--- src/rtl/fan_ctrl_pkg.sv ---
// fan_ctrl_pkg
//   Shared constants and helpers for the fan speed controller.
//   - Default widths: ADC 8 bits, coefficient 35 bits, of which 30 are fractional.
//   - sat_limit(): clamps a signed value into [0, 2^bits-1].
package fan_ctrl_pkg;

  localparam int ADC_BITWIDTH_DEF  = 8;
  localparam int REG_BITWIDTH_DEF  = 35;
  localparam int FRAC_BITWIDTH_DEF = 30;

  // Clamp to the unsigned range of a 'bits'-wide controller output.
  // The 64-bit argument covers the default accumulator width of 47 bits.
  function automatic logic signed [63:0] sat_limit(input logic signed [63:0] val,
                                                   input int unsigned        bits);
    logic signed [63:0] hi;
    hi = (64'sd1 <<< bits) - 64'sd1;
    if (val < 64'sd0)   sat_limit = '0;
    else if (val > hi)  sat_limit = hi;
    else                sat_limit = val;
  endfunction

endpackage

--- src/rtl/fan_ctrl_pwm.sv ---
// fan_ctrl_pwm
//   PWM generator: free-running tick counter, a duty latch that is reloaded
//   only when the counter wraps, and a registered compare output.
//   Ports:
//     clk_i, rstn_i     clock, synchronous active-low reset
//     clk_en_PWM_i      one counter tick per high cycle
//     period_i          PWM period in ticks (0 keeps the counter at 0)
//     min_i             minimum on-time in ticks
//     pid_val_i         controller output, non-negative
//     PWM_pin_o         registered PWM output
//   Build option: FANCTRL_PWM_INVERT_EN inverts the output (and resets it high).
module fan_ctrl_pwm #(
  parameter int CW = 9,          // counter / period width
  parameter int MW = 8           // minimum on-time width
) (
  input  logic          clk_i,
  input  logic          rstn_i,
  input  logic          clk_en_PWM_i,
  input  logic [CW-1:0] period_i,
  input  logic [MW-1:0] min_i,
  input  logic [CW-1:0] pid_val_i,
  output logic          PWM_pin_o
);

`ifdef FANCTRL_PWM_INVERT_EN
  localparam logic PIN_RST = 1'b1;
`else
  localparam logic PIN_RST = 1'b0;
`endif

  logic [CW-1:0] cnt_q, cnt_d;
  logic [CW-1:0] duty_q, duty_d;
  logic          pin_q, pin_d;
  logic          wrap;
  logic [CW:0]   duty_sum;
  logic          active;

  always_comb begin
    // NOTE: every signal written here gets a default first, so no path leaves
    // it unassigned and no latch is inferred.
    cnt_d  = cnt_q;
    duty_d = duty_q;
    // A zero period wraps on every tick, which pins the counter at 0 and
    // reloads the duty with min(..., 0) = 0.
    wrap     = (period_i == '0) || (cnt_q >= period_i - CW'(1));
    // One extra bit so the sum cannot overflow before it is capped at the period.
    duty_sum = {{(CW + 1 - MW){1'b0}}, min_i} + {1'b0, pid_val_i};
    if (clk_en_PWM_i) begin
      if (wrap) begin
        cnt_d  = '0;
        duty_d = (duty_sum > {1'b0, period_i}) ? period_i : duty_sum[CW-1:0];
      end else begin
        cnt_d  = cnt_q + CW'(1);
      end
    end
    active = (cnt_q < duty_q);
`ifdef FANCTRL_PWM_INVERT_EN
    pin_d  = ~active;
`else
    pin_d  = active;
`endif
  end

  always_ff @(posedge clk_i) begin
    if (!rstn_i) begin
      cnt_q  <= '0;
      duty_q <= {{(CW - MW){1'b0}}, min_i};
      pin_q  <= PIN_RST;
    end else begin
      cnt_q  <= cnt_d;
      duty_q <= duty_d;
      pin_q  <= pin_d;
    end
  end

  assign PWM_pin_o = pin_q;

endmodule

--- src/rtl/fan_ctrl.sv ---
// fan_ctrl
//   Closed-loop fan speed controller. Each strobed ADC sample runs one step of
//   a 2nd-order IIR (discrete PID) on e = SET - ADC; the result is saturated
//   to 0..2^ADC_BITWIDTH-1 and fed to a PWM generator.
//   Ports:
//     clk_i, rstn_i          clock, synchronous active-low reset
//     clk_en_PWM_i           PWM tick enable
//     dataValid_STRB_i       one PID update per high cycle
//     periodCounterValue_i   PWM period in ticks
//     minCounterValue_i      minimum PWM on-time in ticks
//     ADC_value_i            measured value, unsigned
//     SET_value_i            setpoint, unsigned
//     a0_i, a1_i             signed feedback coefficients (Q(REG-FRAC).FRAC)
//     b0_i, b1_i, b2_i       signed feedforward coefficients
//     PWM_pin_o              fan PWM output, registered
//     PID_Val_o              signed controller output, 0..2^ADC_BITWIDTH-1
//   Build option: FANCTRL_PWM_INVERT_EN inverts the PWM output polarity.
module fan_ctrl
  import fan_ctrl_pkg::*;
#(
  parameter int ADC_BITWIDTH  = ADC_BITWIDTH_DEF,
  parameter int REG_BITWIDTH  = REG_BITWIDTH_DEF,
  parameter int FRAC_BITWIDTH = FRAC_BITWIDTH_DEF
) (
  input  logic                           clk_i,
  input  logic                           rstn_i,
  input  logic                           clk_en_PWM_i,
  input  logic                           dataValid_STRB_i,
  input  logic        [ADC_BITWIDTH:0]   periodCounterValue_i,
  input  logic        [ADC_BITWIDTH-1:0] minCounterValue_i,
  input  logic        [ADC_BITWIDTH-1:0] ADC_value_i,
  input  logic        [ADC_BITWIDTH-1:0] SET_value_i,
  input  logic signed [REG_BITWIDTH-1:0] a0_i,
  input  logic signed [REG_BITWIDTH-1:0] a1_i,
  input  logic signed [REG_BITWIDTH-1:0] b0_i,
  input  logic signed [REG_BITWIDTH-1:0] b1_i,
  input  logic signed [REG_BITWIDTH-1:0] b2_i,
  output logic                           PWM_pin_o,
  output logic signed [ADC_BITWIDTH:0]   PID_Val_o
);

  localparam int PW    = ADC_BITWIDTH + 1;
  // Five full-precision products of REG x (ADC+1) bits need 3 guard bits.
  localparam int ACC_W = REG_BITWIDTH + ADC_BITWIDTH + 4;

  logic signed [PW-1:0]    e;
  logic signed [PW-1:0]    e1_q, e1_d, e2_q, e2_d;
  logic signed [PW-1:0]    y1_q, y1_d, y2_q, y2_d;
  logic signed [PW-1:0]    pid_q, pid_d;
  logic signed [ACC_W-1:0] acc;
  logic signed [ACC_W-1:0] y_shift;
  logic signed [PW-1:0]    y_sat;

  always_comb begin
    e1_d  = e1_q;
    e2_d  = e2_q;
    y1_d  = y1_q;
    y2_d  = y2_q;
    pid_d = pid_q;

    // Both operands zero-extended by one bit, so the difference always fits.
    e = $signed({1'b0, SET_value_i}) - $signed({1'b0, ADC_value_i});

    // Operands are sign-extended to the accumulator width before multiplying,
    // so every product is exact.
    acc = ACC_W'(b2_i) * ACC_W'(e)
        + ACC_W'(b1_i) * ACC_W'(e1_q)
        + ACC_W'(b0_i) * ACC_W'(e2_q)
        - ACC_W'(a1_i) * ACC_W'(y1_q)
        - ACC_W'(a0_i) * ACC_W'(y2_q);

    y_shift = acc >>> FRAC_BITWIDTH;
    y_sat   = PW'(sat_limit(64'(y_shift), ADC_BITWIDTH));

    if (dataValid_STRB_i) begin
      pid_d = y_sat;
      e2_d  = e1_q;
      e1_d  = e;
      // The history keeps the saturated output so the integrator cannot wind up.
      y2_d  = y1_q;
      y1_d  = y_sat;
    end
  end

  // NOTE: reset is sampled on the clock edge (synchronous), so it is tested
  // inside the clocked block rather than appearing in the sensitivity list.
  always_ff @(posedge clk_i) begin
    if (!rstn_i) begin
      e1_q  <= '0;
      e2_q  <= '0;
      y1_q  <= '0;
      y2_q  <= '0;
      pid_q <= '0;
    end else begin
      // NOTE: state uses non-blocking assignments so all registers update
      // together from values sampled before the edge.
      e1_q  <= e1_d;
      e2_q  <= e2_d;
      y1_q  <= y1_d;
      y2_q  <= y2_d;
      pid_q <= pid_d;
    end
  end

  assign PID_Val_o = pid_q;

  fan_ctrl_pwm #(
    .CW (PW),
    .MW (ADC_BITWIDTH)
  ) u_pwm (
    .clk_i        (clk_i),
    .rstn_i       (rstn_i),
    .clk_en_PWM_i (clk_en_PWM_i),
    .period_i     (periodCounterValue_i),
    .min_i        (minCounterValue_i),
    .pid_val_i    (pid_q),
    .PWM_pin_o    (PWM_pin_o)
  );

endmodule

--- config.mk ---
export PLATFORM = asap7
export DESIGN_NAME = fan_ctrl
export DESIGN_NICKNAME = d
export VERILOG_FILES = /design/src/rtl/fan_ctrl_pkg.sv /design/src/rtl/fan_ctrl_pwm.sv /design/src/rtl/fan_ctrl.sv
export SDC_FILE = /design/constraint.sdc
export NUM_CORES = 2
export LEC_CHECK = 0
export ABC_AREA = 1
export BUFFER_PORTS_ARGS = -buffer_cell BUFx2_ASAP7_75t_R
export CAP_MARGIN = 40
export CORE_ASPECT_RATIO = 0.7
export CORE_MARGIN = 1
export CORE_UTILIZATION = 50
export CORNER = TC
export CTS_CLUSTER_SIZE = 30
export DETAILED_ROUTE_END_ITERATION = 6
export PLACE_DENSITY = 0.66
export RECOVER_POWER = 50
export SLEW_MARGIN = 10
export SYNTH_ARGS = -nofsm -noshare
export SYNTH_HDL_FRONTEND = slang
export SYNTH_SLANG_ARGS = --single-unit
--- constraint.sdc ---
# times in ps, capacitances in fF
create_clock -name clk_i -period 2510 [get_ports clk_i]
set_input_delay 251 -clock clk_i [delete_from_list [all_inputs] [get_ports clk_i]]
set_output_delay 251 -clock clk_i [all_outputs]
set_load 5 [all_outputs]
Word-level counts from Yosys, hierarchy flattened
Cells that the tools add are included.
{"block": "totals", "regBits": 55, "latchBits": 0, "ramBits": 0, "romBits": 0, "inputBits": 212, "out_inout_bits": 10, "mem_count": 0}
{"block": "op_classes", "n_addsub": 8, "n_mul": 5, "n_div": 0, "order_cmp": 5, "eq_ne": 2, "shift": 0, "n_mux": 7, "bitwise_logic": 0, "reduce_logical": 4}
{"cell": "$mul 35x9->44", "count": 5}
{"cell": "$sub 46x44->47", "count": 1}
{"cell": "$sub 47x44->47", "count": 1}
{"cell": "$add 45x44->46", "count": 1}
{"cell": "$add 44x44->45", "count": 1}
{"cell": "$mux 9", "count": 4}
{"cell": "$mux 8", "count": 3}
{"cell": "$gt 17x9->1 const B", "count": 1}
{"cell": "$lt 17x1->1 const B", "count": 1}
{"cell": "$add 8x9->10", "count": 1}
{"cell": "$gt 10x9->1", "count": 1}
{"cell": "$add 9x1->9 const B", "count": 1}
{"cell": "$ge 9x9->1", "count": 1}
{"cell": "$logic_not 9->1", "count": 1}
{"cell": "$lt 9x9->1", "count": 1}
{"cell": "$sub 8x8->9", "count": 1}
{"cell": "$sub 9x1->9 const B", "count": 1}
{"cell": "$ne 2x1->1 const B", "count": 2}
{"cell": "$reduce_and 2->1", "count": 2}
{"cell": "$logic_or 1x1->1", "count": 1}

Longest topological paths before layout
{"block": "logic_depth", "ltp_word": 9, "mapped_depth": 48}

Hierarchy
Synthesis repeated with hierarchy kept, for this count alone.
{"block": "unflattened", "cells_unflattened": 8344, "hier_area_um2": 827.444}
{"mod": "fan_ctrl", "instances": 1, "cells_per_inst": 7963, "area_each_um2": 784.885}
{"mod": "fan_ctrl_pwm", "instances": 1, "cells_per_inst": 381, "area_each_um2": 42.559}

Worst setup path after synthesis
Ideal clock, no wire load.
{"block": "synth_path", "path_kind": "input to register", "start": "in SET_value_i[0]", "end": "reg pid_q[0], in the netlist PID_Val_o[0]", "setup_ps": 21.0, "arrival_time_ps": 1466.9, "setup_slack_ps": 1022.1, "stages": 46, "n_path_buf": 2, "cell_sequence": "INVx1 -> NAND2x1 -> INVx1 -> FAx1 -> INVx1 -> NOR2x1 -> OAI21x1 -> OR3x1 -> NAND2x1 -> BUFx2 -> BUFx2 -> NOR2x1 -> FAx1 -> INVx1 -> FAx1 -> INVx1 -> FAx1 -> INVx1 -> [10 not listed] -> FAx1 -> XNOR2x2 -> NOR3x1 -> NAND2x1 -> INVx1 -> NAND2x1 -> NOR2x1 -> AND2x2 -> INVx1 -> OAI21x1 -> AOI21x1 -> NAND2x1 -> AOI21x1 -> NAND3x1 -> NOR3x1 -> NAND3x1 -> NAND2x1 -> AOI21x1"}
{"block": "synth_via", "elab_chain_len": 9, "elab_cells_between_ends": 10, "cone_classes": "add/sub (5); mul (1); order compare (2); mux (2)"}
{"item": "start: declaration", "line": "fan_ctrl.sv:32", "source": "input logic [ADC_BITWIDTH-1:0] SET_value_i,"}
{"item": "$sub 8x8->9 *", "line": "fan_ctrl.sv:62", "source": "e = $signed({1'b0, SET_value_i}) - $signed({1'b0, ADC_value_i});"}
{"item": "$mul 35x9->44 *", "line": "fan_ctrl.sv:66", "source": "acc = ACC_W'(b2_i) * ACC_W'(e)"}
{"item": "$add 44x44->45 *", "line": "fan_ctrl.sv:67", "source": "+ ACC_W'(b1_i) * ACC_W'(e1_q)"}
{"item": "$add 45x44->46 *", "line": "fan_ctrl.sv:68", "source": "+ ACC_W'(b0_i) * ACC_W'(e2_q)"}
{"item": "$sub 46x44->47 *", "line": "fan_ctrl.sv:69", "source": "- ACC_W'(a1_i) * ACC_W'(y1_q)"}
{"item": "$sub 47x44->47 *", "line": "fan_ctrl.sv:70", "source": "- ACC_W'(a0_i) * ACC_W'(y2_q);"}
{"item": "$gt 17x9->1", "line": "fan_ctrl_pkg.sv:18", "source": "else if (val > hi) sat_limit = hi;"}
{"item": "$mux 9", "line": "fan_ctrl_pkg.sv:18"}
{"item": "$mux 9 *", "line": "fan_ctrl_pkg.sv:17", "source": "if (val < 64'sd0) sat_limit = '0;"}
{"item": "end signal: assignment", "line": "fan_ctrl.sv:101", "source": "pid_q <= pid_d;"}
{"item": "end: declaration", "line": "fan_ctrl.sv:49", "source": "logic signed [PW-1:0] pid_q, pid_d;"}
Mark *: on every way between the ends. The rest lies on a longest branch, timed or not.
A chain may end at the register's enable or synchronous reset.

Worst setup path after layout
{"block": "layout_path", "start": "in SET_value_i[0]", "end": "reg pid_q[1], in the netlist PID_Val_o[1]"}
{"block": "layout_via", "elab_chain_len": 9, "elab_cells_between_ends": 10, "cone_classes": "add/sub (5); mul (1); order compare (2); mux (2)"}
{"item": "$sub 8x8->9 *", "line": "fan_ctrl.sv:62"}
{"item": "named net e[8]", "line": "fan_ctrl.sv:46", "source": "logic signed [PW-1:0] e;"}
{"item": "$mul 35x9->44 *", "line": "fan_ctrl.sv:66"}
{"item": "$add 44x44->45 *", "line": "fan_ctrl.sv:67"}
{"item": "$add 45x44->46 *", "line": "fan_ctrl.sv:68"}
{"item": "$sub 46x44->47 *", "line": "fan_ctrl.sv:69"}
{"item": "$sub 47x44->47 *", "line": "fan_ctrl.sv:70"}
{"item": "$gt 17x9->1", "line": "fan_ctrl_pkg.sv:18"}
{"item": "$mux 9", "line": "fan_ctrl_pkg.sv:18"}
{"item": "$mux 9 *", "line": "fan_ctrl_pkg.sv:17"}
The timed path passes the listed nets; every way through them passes the cells marked *.

==> run summary <==
Slew HR: 10.6%
first-pass iteration count of the detailed router: 7
GRT Total Usage: 14.8%
number of diodes: 0
Clk Latency, worst-skew pair: 48 ps
Async SR Flop Fraction: 0%
crit path capture type: flop
start point of the worst min-delay path: u_pwm.duty_q[0]
filler cell count in the final layout: 8770
Core Region: 0.00156 mm^2
setup_tns: 0 ps
post-synth cell types: 45
final setup vio count: 0
first-pass GRT wire length: 31.7 mm
most used cell, CP: FAx1
status: completed
Die Width: 49.4 um
Max stage delay on crit path: 81 ps
Reg2Reg Setup Slack: 1133 ps
RR Startpoint: PID_Val_o[5]
post-route setup slack: 855 ps
DRT antenna net count: 0
GP Congestion: 0.668
via density per instance: 6.73
slowest CP cell: FAx1
I/O Buffers: 220
kind of critical path: primary input to flop
worst r2r path cells: 34
commonest non-fill, non-tap cell in the layout: INVx1
root buf cell: BUFx16f
Avg Cell Area, Syn: 0.0986 um^2
Placed Instances: 8356
initial cell density of the core: 50.5%
dpl hpwl: 18.7 mm
DR WL/cell: 2.47 um
Non-Filler Instances: 8364
Crit Reg-Reg Endpoint: PID_Val_o[1]
Max H-tree Level: 2
die height: 35.2 um
fraction of layout instances using a drive strength above 1: 12.3%
die area: 0.00174 mm^2
register area share after synthesis: 1.96%
Worst setup SP type: primary input
Critical Path RT: 2535 ps
clk sink count: 53
Post-Route WL: 20.7 mm
post-CTS setup buffers: 0
Worst-Margin Slew: 286 ps
CTS Buffer Depth: 2
DP Worst Slack: 820 ps
Slew Viols, Final: 0
# nets final: 9846
num ports: 222
period utilisation layout: 65.9%
Hold-fix buffers, CTS: 0
Worst Hold Class: flop to flop
post_cts resized: 0
hold depth: 2
P&R area growth vs syn: 1.88%
leading cell types in the layout, fill and taps excluded: INVx1, FAx1, NOR2x1
detailed-route DRC error count: 0
final hold vios: 0
Final Cell Area: 802 um^2
Crit Path Max Fanout: 23
CP arrival: 1680 ps
min cycle time layout: 1655 ps
f_max: 0.604 GHz
largest net degree at the start of global routing: 42
total vias in the final route: 56300
cell row count: 122
DP Area: 800 um^2
area of the multi-input gates: 611 um^2
max-cap violation count: 0
number of global-route vias before repair: 55100
GRT Residual Overflow: 0
synthesized instance count: 7982
mapped cell area: 787 um^2
unrepaired setup endpoints after global routing: no
Worst-path clk slew: 17 ps
FF+latch count, synth: 53
initial DRC count: 1320
CTS tree: built
TritonCTS buffer count: 5
YS warnings: 1
WHS Endpoint: u_pwm.duty_q[0]
register area: 15.6 um^2
Main synth FF type: DFFHQNx1
Worst Skew: 5.73 ps
state kept, by name (all words and copies together) (netlist names):
register,count
e2_q,9
PID_Val_o,8
u_pwm.cnt_q,9
u_pwm.PWM_pin_o,1
u_pwm.duty_q,9
e1_q,9
y2_q,8
critical path: cells and delay by family:
kind / cells / cell delay [ps]
buffers and inverters: 11 / 283
XOR/XNOR: 2 / 80
adder cells (fa/ha/maj): 10 / 631
AO/OA/AOI/OAI: 4 / 88
AND/OR/NAND/NOR: 12 / 328
Yosys cell counts, types with 6 or more instances:
library cell	n	area, um^2
AND2x2	199	17.4
AND4x1	6	0.612
INVx1	3206	140
AO22x1	12	1.57
BUFx2	249	18.2
NOR3x1	13	2.08
NAND2x1	722	63.2
XNOR2x2	51	8.18
OR3x1	40	3.50
OR2x2	14	1.22
NAND3x1	38	6.09
AO21x1	136	11.9
AO221x1	7	1.02
OAI21x1	72	8.40
BUFx3	11	0.962
XOR2x2	279	44.7
MAJx2	23	3.02
INVx2	11	0.642
AOI21x1	74	8.63
DFFHQNx1	53	15.5
AND3x1	44	3.85
NAND2x2	10	1.46
NOR2x2	8	1.17
FAx1	1577	322
AO32x1	12	1.40
NOR2x1	996	87.1
OA21x2	83	8.47
worst max path at each step:
stage | endpoint | startpoint | cells after the start | slack [ps]
4_1_cts | PID_Val_o[1] | SET_value_i[0] | 39 | 861
2_1_floorplan | PID_Val_o[0] | SET_value_i[0] | 46 | 1022
6_report | PID_Val_o[1] | SET_value_i[0] | 39 | 855
3_5_place_dp | PID_Val_o[1] | SET_value_i[0] | 39 | 820
3_3_place_gp | PID_Val_o[0] | SET_value_i[0] | 39 | 823
5_1_grt | PID_Val_o[1] | SET_value_i[0] | 39 | 786
area by class of cell:
cell class	instances	area share, %
Sequential cell	53	1.95
Multi-Input combinational cell	4442	76.2
Tap cell	306	1.11
Tie cell	68	0.371
Clock buffer	6	0.225
Clock inverter	2	0.0491
Inverter	3223	17.6
Timing Repair Buffer	264	2.47
metrics by stage:
stage / hold WS (ps) / utilization [%]
6_report: 71.8 / 51.4
5_1_grt: 75.2 / 51.4
4_1_cts: 72.4 / 51.4
3_5_place_dp: 72.0 / 51.3
3_3_place_gp: 71.8 / 51.3
2_1_floorplan: 69.0 / -
metal layers:
metal	routed length, um	global-route usage, %	up-vias
M1	-	-	18100
M2	6510	35.8	32500
M3	9520	27.9	5250
M4	3950	6.20	394
M5	674	2.68	36
M6	46	0.230	2
M7	0	0	-
cells by family (layout without fill, tap and decap cells):
group                      count (synthesis)  in the layout  share of synthesized area, %
xor gates and xnor gates                 331            331                          6.75
adders and majority gates               1600           1600                          41.3
buffers and inverters                   3485           3495                          20.4
AOI/OAI and AO/OA                        416            416                          5.64
other                                      2             68                        0.0111
and+or+nand+nor                         2095           2095                          23.9
DFF                                       53             53                          1.96
Power is not shown: default switching activity piles up to over one toggle a cycle in this logic, so the estimate is an artifact.
